<file path="config.mk">
export PLATFORM = ihp-sg13g2
export DESIGN_NAME = ram_arbiter
export DESIGN_NICKNAME = d
export VERILOG_FILES = /design/src/rtl/ram_arbiter.sv
export SDC_FILE = /design/constraint.sdc
export NUM_CORES = 1
export LEC_CHECK = 0
export BUFFER_PORTS_ARGS = -buffer_cell sg13g2_buf_1
export CAP_MARGIN = 40
export CORE_AREA = 18 18 81 84
export DETAILED_ROUTE_END_ITERATION = 10
export DIE_AREA = 0 0 99 102
export PLACE_DENSITY = 0.68
export SYNTH_ARGS = -nofsm -noshare
export SYNTH_HDL_FRONTEND = slang
export SYNTH_SLANG_ARGS = --single-unit
</file>
<file path="constraint.sdc">
create_clock -name clk -period 0.9 [get_ports clk]
set_input_delay 0.045 -clock clk [delete_from_list [all_inputs] [get_ports clk]]
set_output_delay 0.045 -clock clk [all_outputs]
set_load 0.01 [all_outputs]
</file>
<file path="src/rtl/ram_arbiter.sv">
// Single-port work RAM arbiter: video has fixed priority, and the CPU is
// guaranteed a grant after MAX_WAIT consecutive denied cycles.
module ram_arbiter #(
    parameter int AW       = 12,
    parameter int DW       = 8,
    parameter int MAX_WAIT = 4
) (
    input  logic          clk,
    input  logic          reset_n,
    input  logic          cpu_req,
    input  logic          cpu_rw,
    input  logic [AW-1:0] cpu_addr,
    input  logic [DW-1:0] cpu_wdata,
    output logic          cpu_gnt,
    output logic          cpu_rvalid,
    output logic [DW-1:0] cpu_rdata,
    input  logic          vid_req,
    input  logic [AW-1:0] vid_addr,
    output logic          vid_gnt,
    output logic          vid_rvalid,
    output logic [DW-1:0] vid_rdata,
    output logic          ram_cs,
    output logic          ram_rw,
    output logic [AW-1:0] ram_addr,
    output logic [DW-1:0] ram_wdata,
    input  logic [DW-1:0] ram_rdata
);

    localparam int CW = $clog2(MAX_WAIT + 1);

    typedef enum logic {ARB, FORCE} state_t;

    state_t        state_q, state_d;
    logic [CW-1:0] wait_cnt_q, wait_cnt_d;
    logic          cpu_rvalid_q, vid_rvalid_q;
    logic          cpu_gnt_d, vid_gnt_d;

    always_ff @(posedge clk or negedge reset_n) begin
        if (!reset_n) begin
            state_q      <= ARB;
            wait_cnt_q   <= '0;
            cpu_rvalid_q <= 1'b0;
            vid_rvalid_q <= 1'b0;
        end else begin
            state_q      <= state_d;
            wait_cnt_q   <= wait_cnt_d;
            cpu_rvalid_q <= cpu_gnt & cpu_rw;
            vid_rvalid_q <= vid_gnt;
        end
    end

    always_comb begin
        state_d    = state_q;
        wait_cnt_d = wait_cnt_q;
        cpu_gnt_d  = 1'b0;
        vid_gnt_d  = 1'b0;
        case (state_q)
            ARB: begin
                if (vid_req) begin
                    vid_gnt_d = 1'b1;
                    if (cpu_req) begin
                        wait_cnt_d = wait_cnt_q + CW'(1);
                        if (wait_cnt_q == CW'(MAX_WAIT - 1)) state_d = FORCE;
                    end
                end else if (cpu_req) begin
                    cpu_gnt_d = 1'b1;
                end
            end
            FORCE: begin
                // A CPU that gave up meanwhile forfeits its slot to video.
                state_d = ARB;
                if (cpu_req) cpu_gnt_d = 1'b1;
                else         vid_gnt_d = vid_req;
            end
            default: state_d = ARB;
        endcase
        if (!cpu_req || cpu_gnt_d) wait_cnt_d = '0;
    end

    // Grants are gated by reset so no RAM command can escape while it is held.
    assign cpu_gnt   = reset_n & cpu_gnt_d;
    assign vid_gnt   = reset_n & vid_gnt_d;
    assign ram_cs    = cpu_gnt | vid_gnt;
    assign ram_rw    = cpu_gnt ? cpu_rw : 1'b1;
    assign ram_addr  = cpu_gnt ? cpu_addr : (vid_gnt ? vid_addr : '0);
    assign ram_wdata = (cpu_gnt && !cpu_rw) ? cpu_wdata : '0;

    assign cpu_rvalid = cpu_rvalid_q;
    assign vid_rvalid = vid_rvalid_q;
    assign cpu_rdata  = cpu_rvalid_q ? ram_rdata : '0;
    assign vid_rdata  = vid_rvalid_q ? ram_rdata : '0;

endmodule
</file>
======== Yosys cells after proc, flatten, opt, wreduce, memory -nomap -nowiden ========
Cells that the tools add are included.
storage, ports and cells
  ROM bits ................................ 0
  register bits ........................... 6
  memories ................................ 0
  bits in latches ......................... 0
  input bits .............................. 45
  word-level logic and storage cells ...... 39
  output and inout port bits .............. 42
  RAM bits ................................ 0
cells by class
  shift operators ......................... 0
  bitwise gates (word level) .............. 5
  reductions and logical operators ........ 7
  $mul .................................... 0
  $add $sub $neg .......................... 1
  muxes and demuxes ....................... 20
  eq/ne operators ......................... 2
  div/mod/pow operators ................... 0
  magnitude comparators ................... 0
operators by type and width
  operator               count
  $mux W12               2
  $mux W8                3
  $mux W3                4
  $mux W1                8
  $pmux W1 S2            3
  $reduce_bool A2 Y1     2
  $add A3 B1 Y3 const B  1
  $and A1 B1 Y1          3
  $eq A3 B2 Y1 const B   1
  $reduce_and A3 Y1      1
  $logic_not A1 Y1       2
  $ne A2 B1 Y1 const B   1
  $logic_and A1 B1 Y1    1
  $logic_or A1 B1 Y1     1
  $not A1 Y1             1
  $or A1 B1 Y1           1

======== Depth between registers and ports, before layout ========
Gate-level depths: netlist (run 1).
  depth after elaboration ................. 6
  gate-level depth with buffers ........... 4

======== Worst setup path before layout (run 1) ========
OpenSTA, ideal clock, no wires.
  kind .................................... register to register
  from .................................... reg state_q
  to ...................................... reg vid_rvalid_q, in the netlist vid_rvalid
  data arrival time ....................... 0.505 ns
  path slack .............................. 0.264 ns
  stages on the path, launching flop included .. 4
  clock period less this slack ............ 0.636 ns
  buffers on the path ..................... 1
  path through ............................ dfrbpq_1 > nand2_1 > buf_2 > and3_1
between the ends
  longest elaborated chain between the ends .. 3
ends and longest elaborated chain
  what                      RTL line  source
  start: declaration        33        state_t state_q, state_d;
  start signal: assignment  45        state_q <= state_d;
  $not A1 Y1                n/a
  $pmux W1 S2 *             57        case (state_q)
  $and A1 B1 Y1 *           82        assign vid_gnt = reset_n & vid_gnt_d;
  via vid_gnt               19        output logic vid_gnt,
  end signal: assignment    48        vid_rvalid_q <= vid_gnt;
  end: declaration          35        logic cpu_rvalid_q, vid_rvalid_q;
The timed path passes the listed nets; every way through them passes the cells marked *.
A chain may end at the register's enable or synchronous reset.

======== Worst setup path after layout (run 1) ========
  from .................................... reg state_q
  to ...................................... out ram_addr[7]
between the ends
  longest elaborated chain between the ends .. 5
  elaborated cells between the ends (all ways) .. 7
  those cells by class .................... mux: 4; bitwise: 3
ends and longest elaborated chain
  what              RTL line  source
  $not A1 Y1        n/a
  $pmux W1 S2       57
  $and A1 B1 Y1     82
  $mux W12          85        assign ram_addr = cpu_gnt ? cpu_addr : (vid_gnt ? vid_addr : '0);
  $mux W12 *        85
  end: declaration  24        output logic [AW-1:0] ram_addr,
Mark *: on every way between the ends. The rest lies on a longest branch, timed or not.

==> results of run 1 <==
-- metal layers --
metal | up-vias | share of wire, % | track usage [%]
Metal1 | 522 | - | -
Metal2 | 455 | 48 | 14.2
Metal3 | 27 | 50 | 10.0
Metal4 | 0 | 1.6 | 0
Metal5 | - | 0 | 0
-- power groups by stage --
stage                     registers, mW  clock network (mW)  logic (mW)
after floorplan                   0.378                   0      0.0859
after global placement            0.376                   0       0.189
after detailed placement          0.376                   0       0.193
after CTS                         0.372               0.125       0.200
after global routing              0.373               0.134       0.228
final                             0.373               0.123       0.207
-- what timing repair did --
action,4_1_cts,5_1_grt
setup buffers,3,3
pin swaps,1,9
gates resized for setup,5,13
endpoints found under the setup margin,10,20
-- synth_stat cells --
cell	instances	area share [%]
and2_1	25	21
nor2b_2	1	1.2
buf_1	2	1.3
o21ai_1	13	11
nor2_1	4	2.6
buf_2	2	1.6
xnor2_1	1	1.3
nor3_1	1	0.82
nor3_2	1	1.5
and3_1	1	1.2
dfrbpq_1	6	27
buf_8	2	4.3
nand2b_2	1	1.3
xor2_1	1	1.3
nand2_1	15	9.9
nand2_2	1	0.99
nand4_1	12	12
inv_1	2	0.99
-- cells by family (layout without fill, tap and decap cells) --
family	Yosys count	count (layout)	synth area share, %
flip-flops	6	6	26.6
AO/OA/AOI/OAI	13	13	10.7
AND/OR/NAND/NOR	62	62	51.8
XOR/XNOR	2	2	2.63
buffers and inverters	8	113	8.22
-- sequential cells by signal (all words and copies together) (netlist names) --
signal	cells
cpu_rvalid	1
state_q	1
vid_rvalid	1
wait_cnt_q	3
-- area by class of cell --
class	instances	area (um^2)
sequential	6	296
clock buffer	3	27.2
inverter	2	10.9
timing repair buffer	108	865
multi-input combinational	77	722
fill	263	2090
-- worst paths after layout --
kind	end	slack, ns
max	ram_addr[7]	0.009
min in group asynchronous	state_q	0.15
min reg2reg	wait_cnt_q[0]	0.28
max reg2reg	state_q	0.20
min	cpu_rvalid	0.07
max in group asynchronous	wait_cnt_q[0]	0.48
-- worst max-delay path: cells and delay by family, from the launching register on --
kind / cells / cell delay [ns]
buf+inv: 2 / 0.21
flops: 1 / 0.20
compound gates: 1 / 0.07
simple gates: 2 / 0.22
-- stage by stage --
stage / cells / area, um^2
global route: 196 / 1920
floorplan: 91 / 1100
CTS: 193 / 1870
global placement: 187 / 1790
detailed placement: 187 / 1790
finish: 196 / 1920
-- placed cells by master, fill, tap and decap left out, drive strengths merged --
cell type	netlist	final
nor3	2	2
inv	2	2
nand4	12	12
xnor2	1	1
nand2b	1	1
dfrbpq	6	6
and3	1	1
and2	25	25
nor2	4	4
o21ai	13	13
nor2b	1	1
nand2	16	16
buf	6	111
xor2	1	1
==> key figures, run 1 <==
Status
  • Status: complete, no violations

STA
  • Period utilisation layout: 99.0%
  • Worst slew pin tran: 0.125 ns
  • Period minus WS final: a little under 0.9 ns
  • FMAX: 1120 MHz
  • Fin. Hold Viols: 0
  • Worst Slack Setup Final: 0.00861 ns
  • RSZ-0062 raised after global routing: true
  • Fin Hold WS: between 0.07 and 0.08 ns
  • Total Negative Setup Slacks: 0 ns
  • Clock skew: between 0.002 and 0.0025 ns
  • Final setup violation count: 0
  • Max-slew violations: 0
  • Relative slew slack: 95.0%
  • Max-fanout violation count: 0

Setup path
  • Setup crit start: state_q
  • Crit end category: primary output
  • Crit start category: flip-flop
  • CP required: around 0.85 ns
  • Worst r2r path cells: 3
  • Crit path max-delay cell type: dfrbpq_2
  • Peak fanout along the critical path: 8
  • Worst Path Class, Setup: flip-flop to primary output
  • Crit-path cells: nor2b_2 -> nand2b_2 -> buf_4 -> o21ai_1 -> buf_1
  • Critical path's largest stage delay: about 0.2 ns
  • Critical R2R Launch: state_q
  • CP Data Arrival Time: 0.85 ns

Routing
  • Detail Route Antenna Nets: 0
  • Avg WL per Cell: 23.6 um
  • Starting DRT DRC Count: 50
  • Via count: 1004
  • # DRC: 0
  • Metal3 wire len: 2.30 mm
  • Metal2 wire length: 2.24 mm
  • WL Metal4: 74 um
  • DR vias/cell: 5.12
  • Drt total wl: 4.62 mm
  • Drt pass-1 iters: 4

Final layout
  • Area Overhead vs Synth: 74.2%
  • Util after Layout: 47.9%
  • Diode count: 0
  • Nets: approximately 240
  • Share of layout cells above drive strength 1: 16.3%

Clocking
  • Hold buffers post-CTS: 0
  • Number of H-tree levels: 1
  • CTS tree: done
  • Root Driver: buf_2
  • CTS Buf Count: 3
  • Clock latency on the worst-skew pair: 0.14 ns
  • Deepest clock path buffer count: 2
  • Clock transition at path regs: around 0.040 ns
  • Sinks on Clock Net: 6

Global route
  • Initial antenna violation count: 0
  • Remaining global-route overflow: 0
  • First-pass GRT wire length: 6.61 mm
  • Largest net degree at the start of global routing: 9
  • GRT Util Overall: 5.98%
  • Vias in the first global route: 974

Floorplan
  • Starting Density: 27.5%
  • DIE AREA: 10100 um^2
  • Height of the die: 102 um
  • Well-Tap Cells: 0
  • IO Count: 87
  • Row cnt: 17
  • Area of the core: 4010 um^2
  • Chip width: 99 um

Power
  • Sequential share of power: 53.1%
  • Sw Share: 24.0%
  • Clock Power Share: 17.5%
  • Design Power: 0.702 mW
  • Pint: roughly 0.53 mW
  • Pleak: 138 nW
  • Net switching power: 0.168 mW
  • Gate power share: 29.4%
  • Worst vdd ir: 4.46 mV
  • PwrDens: between 300 and 400 nW/um^2

Logic synthesis
  • Seq cells post-synth: 6
  • Post-synthesis sequential area ratio: 26.6%
  • Cell Area, Synth: 1100 um^2
  • Syn nets: 136
  • Post-synth cell types: 18
  • Cells after Synth: 91
  • Yosys warning count: 1
  • Avg Inst Size Synth: between 10 and 15 um^2

Placement
  • RePlAce Congestion: 0.594
  • Post-place setup slack: 0.119 ns
  • PortBufs: 86
  • DP Wirelength: approximately 4 mm

Worst hold path
  • Min-Delay Startpoint: cpu_rw
  • Worst min-delay path category: primary input to flip-flop
  • Hold depth: 2

Job
  • Number of max-cap violations: 0
Note: power is estimated with default switching activity, not from simulation.
==> run 2, diff against run 1 <==
--- a/config.mk
+++ b/config.mk
@@ -5,12 +5,13 @@
 export SDC_FILE = /design/constraint.sdc
 export NUM_CORES = 1
 export LEC_CHECK = 0
+export ABC_AREA = 1
 export BUFFER_PORTS_ARGS = -buffer_cell sg13g2_buf_1
 export CAP_MARGIN = 40
 export CORE_AREA = 18 18 81 84
 export DETAILED_ROUTE_END_ITERATION = 10
 export DIE_AREA = 0 0 99 102
-export PLACE_DENSITY = 0.68
+export PLACE_DENSITY = 0.7
 export SYNTH_ARGS = -nofsm -noshare
 export SYNTH_HDL_FRONTEND = slang
 export SYNTH_SLANG_ARGS = --single-unit
==> run 2 against run 1 <==
Synthesized area up 7.2%. Hold slack lost 0.0020 ns. Die area stayed put. Sequential cell count unchanged. Critical path depth rose by 1.
==> key figures, run 2 <==
Worst hold path
  • Worst min-delay path category: primary input to flip-flop (unchanged)
  • Min-Delay Startpoint: cpu_rw (unchanged)
  • Hold EP: cpu_rvalid (unchanged)
  • Hold depth: 3 (was 2)

Final layout
  • Final std cell area, no fill: 1890 um^2 (was 1920 um^2)
  • Commonest cells after routing, fill and taps aside: 86 x buf_1, 32 x nand2_1, 27 x nand3_1, 21 x inv_1, 13 x buf_2 (was 85 x buf_1, 25 x and2_1, 22 x buf_2, 14 x nand2_1, 13 x o21ai_1)
  • Share of layout cells above drive strength 1: 14.4% (was 16.3%)
  • Diode count: 0 (unchanged)
  • Most common cell after layout, fill and taps aside: buf_1 (unchanged)
  • Largest register FFs: 3 (unchanged)
  • Area Overhead vs Synth: 59.5% (was 74.2%)
  • Biggest register: wait_cnt_q (unchanged)
  • Nets: 255 (was 243)

Setup path
  • RR Endpoint: wait_cnt_q[1] (was state_q)
  • Worst r2r path cells: 3 (unchanged)
  • CP Data Arrival Time: 0.84 ns (was 0.85 ns)
  • Worst Path Class, Setup: flip-flop to primary output (unchanged)
  • Flop-to-flop setup slack: 0.28 ns (was 0.20 ns)
  • Crit start category: flip-flop (unchanged)
  • Peak fanout along the critical path: 8 (unchanged)
  • Critical R2R Launch: state_q (unchanged)
  • CP required: 0.85 ns (about the same)
  • Setup crit start: state_q (unchanged)
  • Crit end category: primary output (unchanged)

STA
  • Period utilisation layout: 98.5% (was 99.0%)
  • Max-fanout violation count: 0 (unchanged)
  • Worst slew pin tran: 0.161 ns (was 0.125 ns)
  • Clock skew: 0.00100 ns (was 0.00219 ns)
  • Max-slew violations: 0 (unchanged)
  • FMAX: 1130 MHz (was 1120 MHz)
  • Fin. Hold Viols: 0 (unchanged)
  • Relative slew slack: 93.6% (was 95.0%)
  • Period minus WS final: 0.887 ns (was 0.891 ns)
  • Final setup violation count: 0 (unchanged)
  • RSZ-0062 raised after global routing: true (unchanged)
  • Fin Hold WS: 0.0689 ns (was 0.0710 ns)

Clocking
  • CTS tree: done (unchanged)
  • Deepest clock path buffer count: 2 (unchanged)
  • Clock transition at path regs: 0.04 ns (about the same)
  • Root Driver: buf_2 (unchanged)
  • Number of H-tree levels: 1 (unchanged)
  • Clock latency on the worst-skew pair: 0.15 ns (was 0.14 ns)
  • CTS Buf Count: 3 (unchanged)
  • Sinks on Clock Net: 6 (unchanged)

Routing
  • # DRC: 0 (unchanged)
  • Detail Route Antenna Nets: 0 (unchanged)
  • Starting DRT DRC Count: 18 (was 50)
  • Drt total wl: 4.25 mm (was 4.62 mm)
  • Via count: 928 (was 1004)
  • DR vias/cell: 4.46 (was 5.12)
  • Avg WL per Cell: 20.5 um (was 23.6 um)
  • Drt pass-1 iters: 4 (unchanged)

Logic synthesis
  • Post-synthesis sequential area ratio: 24.8% (was 26.6%)
  • Post-synth cell types: 13 (was 18)
  • Syn nets: 157 (was 136)
  • Yosys warning count: 1 (unchanged)
  • Top cells by count, synth: 33 x nand2_1, 27 x nand3_1, 21 x inv_1 (was 25 x and2_1, 15 x nand2_1, 13 x o21ai_1)
  • Seq cells post-synth: 6 (unchanged)
  • Synth area leaders: dfrbpq_1 25%, nand3_1 21%, nand2_1 20% (was dfrbpq_1 27%, and2_1 21%, nand4_1 12%)
  • Count leader, synth: nand2_1 (was and2_1)
  • Cells after Synth: 112 (was 91)
  • Post-synth top area share: 24.8% (was 26.6%)
  • Cell Area, Synth: 1180 um^2 (was 1100 um^2)
  • Largest area contributor in the netlist: dfrbpq_1 (unchanged)
  • Ys flop type: dfrbpq_1 (unchanged)
  • Avg Inst Size Synth: 10.6 um^2 (was 12.1 um^2)

Status
  • Status: complete, no violations (unchanged)

Floorplan
  • Chip width: 99 um (unchanged)
  • Row cnt: 17 (unchanged)
  • Well-Tap Cells: 0 (unchanged)
  • IO Count: 87 (unchanged)
  • Area of the core: 4010 um^2 (unchanged)
  • DIE AREA: 10100 um^2 (unchanged)
  • Starting Density: 29.5% (was 27.5%)
  • Height of the die: 102 um (unchanged)

Global route
  • Initial antenna violation count: 0 (unchanged)
  • GRT Util Overall: 5.62% (was 5.98%)
  • Remaining global-route overflow: 0 (unchanged)
  • Vias in the first global route: 938 (was 974)
  • Largest net degree at the start of global routing: 9 (unchanged)
  • First-pass GRT wire length: 6.06 mm (was 6.61 mm)

Placement
  • PortBufs: 86 (unchanged)
  • RePlAce Congestion: 0.599 (was 0.594)
  • Placed instance area: 1800 um^2 (was 1790 um^2)
  • DP Wirelength: 3.78 mm (was 3.99 mm)

Power
  • PwrDens: 363 nW/um^2 (was 365 nW/um^2)
  • Pleak: 138 nW (about the same)
  • Worst vdd ir: 8.81 mV (was 4.46 mV)

Job
  • Number of max-cap violations: 0 (unchanged)
==> run 2: cell types whose count changed after synthesis, moves of 12 or more <==
cell,delta
and2_1,-25
inv_1,+19
nand2_1,+18
nand3_1,+27
nand4_1,-12
o21ai_1,-13
==> run 2: per-layer routing <==
layer / up-vias / part of all wire [%] / track usage, % / wire length [um]
Metal1: 540 / - / - / -
Metal2: 388 / 42 / 11.2 / 1780
Metal3: 0 / 58 / 11.1 / 2470
Metal4: 0 / 0 / 0 / 0
Metal5: - / 0 / 0 / 0
==> run 2: cell type report <==
| cell class | count | area (um^2) |
|---|---|---|
| Sequential cell | 6 | 296 |
| Timing Repair Buffer | 98 | 753 |
| Clock buffer | 3 | 27.2 |
| Fill cell | 274 | 2120 |
| Inverter | 23 | 132 |
| Multi-Input combinational cell | 78 | 679 |
==> run 2: stage by stage <==
| step | cells | power [mW] | setup TNS (ns) | util, % | worst slack [ns] |
|---|---|---|---|---|---|
| floorplan | 112 | 0.466 | 0 | - | 0.331 |
| global placement | 201 | 0.558 | 0 | 44.8 | 0.161 |
| detailed placement | 201 | 0.560 | 0 | 44.8 | 0.149 |
| CTS | 204 | 0.686 | -0.00125 | 45.7 | -0.00123 |
| global route | 208 | 0.724 | -0.356 | 47.1 | -0.0612 |
| finish | 208 | 0.685 | 0 | 47.1 | 0.0131 |
==> run 2: cells by family (layout without fill, tap and decap cells) <==
group,after synthesis,after routing,synth area share [%]
AND/OR/NAND/NOR,76,76,55.5
buffers and inverters,28,124,18.1
AO/OA/AOI/OAI,2,2,1.53
flip-flops,6,6,24.8
==> run 2: worst max-delay path by stage <==
stage                         to  slack (ns)
floorplan           ram_wdata[0]        0.33
global route        ram_wdata[5]       -0.06
global placement     ram_addr[5]        0.16
CTS                 ram_addr[10]      -0.001
finish              ram_wdata[5]        0.01
detailed placement  ram_wdata[2]        0.15
==> run 2: what timing repair did <==
action,CTS,global route
endpoints found under the setup margin,15,18
setup buffers,0,4
hold buffers,0,0
cloned,0,0
pin swaps,0,1
gates resized for setup,2,10
==> run 2: critical path, cell delays in order (launching register included) <==
cell and delay [ns]:
dfrbpq_2 0.20, inv_2 0.04, nand2_2 0.05, nand3_1 0.13
buf_8 0.13, nor2b_2 0.05, buf_2 0.09
==> run 2: where the power goes <==
group | total (mW) | switching (mW) | internal (mW)
Sequential | 0.371 | 0.00283 | 0.368
Combinational | 0.189 | 0.101 | 0.0887
Clock | 0.125 | 0.0593 | 0.0654
==> run 3, diff against run 2 <==
--- a/config.mk
+++ b/config.mk
@@ -11,7 +11,8 @@
 export CORE_AREA = 18 18 81 84
 export DETAILED_ROUTE_END_ITERATION = 10
 export DIE_AREA = 0 0 99 102
-export PLACE_DENSITY = 0.7
+export GPL_ROUTABILITY_DRIVEN = 0
+export PLACE_DENSITY = 0.67
 export SYNTH_ARGS = -nofsm -noshare
 export SYNTH_HDL_FRONTEND = slang
 export SYNTH_SLANG_ARGS = --single-unit
==> run 3 against run 2 <==
Sequential power barely moved. First-iteration DRC count rose by 110%. Critical path depth did not move. Fmax rose by 1.5%. Largest cell class unchanged. Via count rose by 2.8%. Critical path type unchanged. Largest power group unchanged. Clock skew fell by 0.00060 ns.
==> key figures, run 3 (synthesized netlist as in run 2, its figures left out) <==
Status
  • Status: complete, no violations (unchanged)

Floorplan
  • Height of the die: 102 um (unchanged)
  • IO Count: 87 (unchanged)
  • Chip width: 99 um (unchanged)
  • Starting Density: 29.5% (unchanged)
  • Area of the core: 4010 um^2 (unchanged)
  • Well-Tap Cells: 0 (unchanged)
  • Row cnt: 17 (unchanged)
  • DIE AREA: 10100 um^2 (unchanged)

Global route
  • Largest net degree at the start of global routing: 9 (unchanged)
  • Initial antenna violation count: 0 (unchanged)
  • Vias in the first global route: 970 (was 938)
  • First-pass GRT wire length: 6.29 mm (was 6.06 mm)
  • GRT Util Overall: 5.65% (was 5.62%)
  • Remaining global-route overflow: 0 (unchanged)

Placement
  • Post-place setup slack: 0.128 ns (was 0.149 ns)
  • Placed instance area: 1790 um^2 (was 1800 um^2)
  • PortBufs: 86 (unchanged)
  • DP Wirelength: 3.72 mm (was 3.78 mm)

Clocking
  • CTS Buf Count: 3 (unchanged)
  • Clock latency on the worst-skew pair: 0.14 ns (was 0.15 ns)
  • Number of H-tree levels: 1 (unchanged)
  • Root Driver: buf_2 (unchanged)
  • Deepest clock path buffer count: 2 (unchanged)
  • CTS tree: done (unchanged)
  • Sinks on Clock Net: 6 (unchanged)
  • Clock transition at path regs: 0.04 ns (about the same)

Setup path
  • Critical R2R Launch: state_q (unchanged)
  • CP Data Arrival Time: 0.83 ns (was 0.84 ns)
  • Flop-to-flop setup slack: 0.30 ns (was 0.28 ns)
  • RR Endpoint: wait_cnt_q[1] (unchanged)
  • Setup crit start: state_q (unchanged)
  • CP required: 0.85 ns (about the same)
  • Worst Path Class, Setup: flip-flop to primary output (unchanged)
  • Crit start category: flip-flop (unchanged)
  • Worst r2r path cells: 3 (unchanged)
  • Crit path to: ram_wdata[0] (was ram_wdata[5])
  • Peak fanout along the critical path: 8 (unchanged)
  • Crit end category: primary output (unchanged)

STA
  • Max-fanout violation count: 0 (unchanged)
  • Fin. Hold Viols: 0 (unchanged)
  • FMAX: 1140 MHz (was 1130 MHz)
  • Worst slew pin tran: 0.137 ns (was 0.161 ns)
  • Relative slew slack: 94.5% (was 93.6%)
  • Period minus WS final: 0.874 ns (was 0.887 ns)
  • RSZ-0062 raised after global routing: true (unchanged)
  • Clock skew: 0.000396 ns (was 0.00100 ns)
  • Period utilisation layout: 97.1% (was 98.5%)
  • Max-slew violations: 0 (unchanged)
  • Final setup violation count: 0 (unchanged)
  • Worst Slack Setup Final: 0.0264 ns (was 0.0131 ns)

Final layout
  • Area Overhead vs Synth: 61.0% (was 59.5%)
  • Largest register FFs: 3 (unchanged)
  • Util after Layout: 47.5% (was 47.1%)
  • FILL cells: 277 (was 274)
  • Share of layout cells above drive strength 1: 15.2% (was 14.4%)
  • Nets: 257 (was 255)
  • Commonest cells after routing, fill and taps aside: 86 x buf_1, 32 x nand2_1, 27 x nand3_1, 21 x inv_1, 15 x buf_2 (was 86 x buf_1, 32 x nand2_1, 27 x nand3_1, 21 x inv_1, 13 x buf_2)
  • Most common cell after layout, fill and taps aside: buf_1 (unchanged)
  • Diode count: 0 (unchanged)
  • Final std cell area, no fill: 1910 um^2 (was 1890 um^2)
  • Biggest register: wait_cnt_q (unchanged)

Routing
  • Drt pass-1 iters: 4 (unchanged)
  • Detail Route Antenna Nets: 0 (unchanged)
  • WL Metal4: 12 um (was 0 um)
  • Drt total wl: 4.14 mm (was 4.25 mm)
  • # DRC: 0 (unchanged)
  • Avg WL per Cell: 19.7 um (was 20.5 um)
  • DR vias/cell: 4.54 (was 4.46)
  • Via count: 954 (was 928)
  • Metal2 wire length: 1.85 mm (was 1.78 mm)
  • Starting DRT DRC Count: 37 (was 18)
  • Metal3 wire len: 2.28 mm (was 2.47 mm)

Power
  • PwrDens: 358 nW/um^2 (was 363 nW/um^2)
  • Worst vdd ir: 2.61 mV (was 8.81 mV)
  • Pleak: 137 nW (was 138 nW)
  • Design Power: 0.682 mW (was 0.685 mW)

Worst hold path
  • Worst min-delay path category: primary input to flip-flop (unchanged)

Job
  • Number of max-cap violations: 0 (unchanged)
==> run 3: critical path, stage by stage, from the launching register on <==
cell and delay (ns):
dfrbpq_2 0.20, inv_2 0.04, nand2_2 0.05, nand3_1 0.14, buf_8 0.13, nor2b_2 0.05, buf_2 0.09
==> run 3: metal layers <==
metal	vias to the layer above	part of all wire [%]	GRT usage, %
Metal1	543	-	-
Metal5	-	0	0
Metal4	0	0.29	0
Metal2	407	45	12.6
Metal3	4	55	10.2
==> run 3: how the worst min path moves through the flow <==
stage | cells after the start | end | slack (ns) | start
after detailed placement | 3 | cpu_rvalid | 0.22 | cpu_rw
after global placement | 3 | cpu_rvalid | 0.21 | cpu_rw
after global routing | 3 | cpu_rvalid | 0.07 | cpu_rw
after CTS | 3 | cpu_rvalid | 0.07 | cpu_rw
after floorplan | 0 | cpu_rvalid | 0.14 | reset_n
final | 3 | cpu_rvalid | 0.06 | cpu_rw
==> run 3: what timing repair did <==
item / 4_1_cts / 5_1_grt
endpoints found under the setup margin: 15 / 16
endpoints found under the hold margin: 0 / 0
pin swaps: 1 / 1
resized for setup: 3 / 12
setup buffers: 1 / 5
hold buffers: 0 / 0
==> run 3: report_power, final <==
group          internal, mW  switching, mW
clock network        0.0653         0.0542
registers             0.369        0.00334
logic                0.0916         0.0986
==> run 3: area by class of cell <==
| type | count | area [um^2] | area share (%) |
|---|---|---|---|
| timing repair buffer | 100 | 771 | 40.5 |
| multi-input combinational | 78 | 679 | 35.6 |
| inverter | 23 | 132 | 6.95 |
| sequential | 6 | 296 | 15.5 |
| clock buffer | 3 | 27.2 | 1.43 |
==> run 3: per-stage QoR <==
stage | cells | hold slack, ns | setup TNS [ns]
3_5_place_dp | 201 | 0.218 | 0
2_1_floorplan | 112 | 0.141 | 0
6_report | 210 | 0.0648 | 0
5_1_grt | 210 | 0.0747 | -0.279
4_1_cts | 205 | 0.0665 | 0
3_3_place_gp | 201 | 0.210 | 0
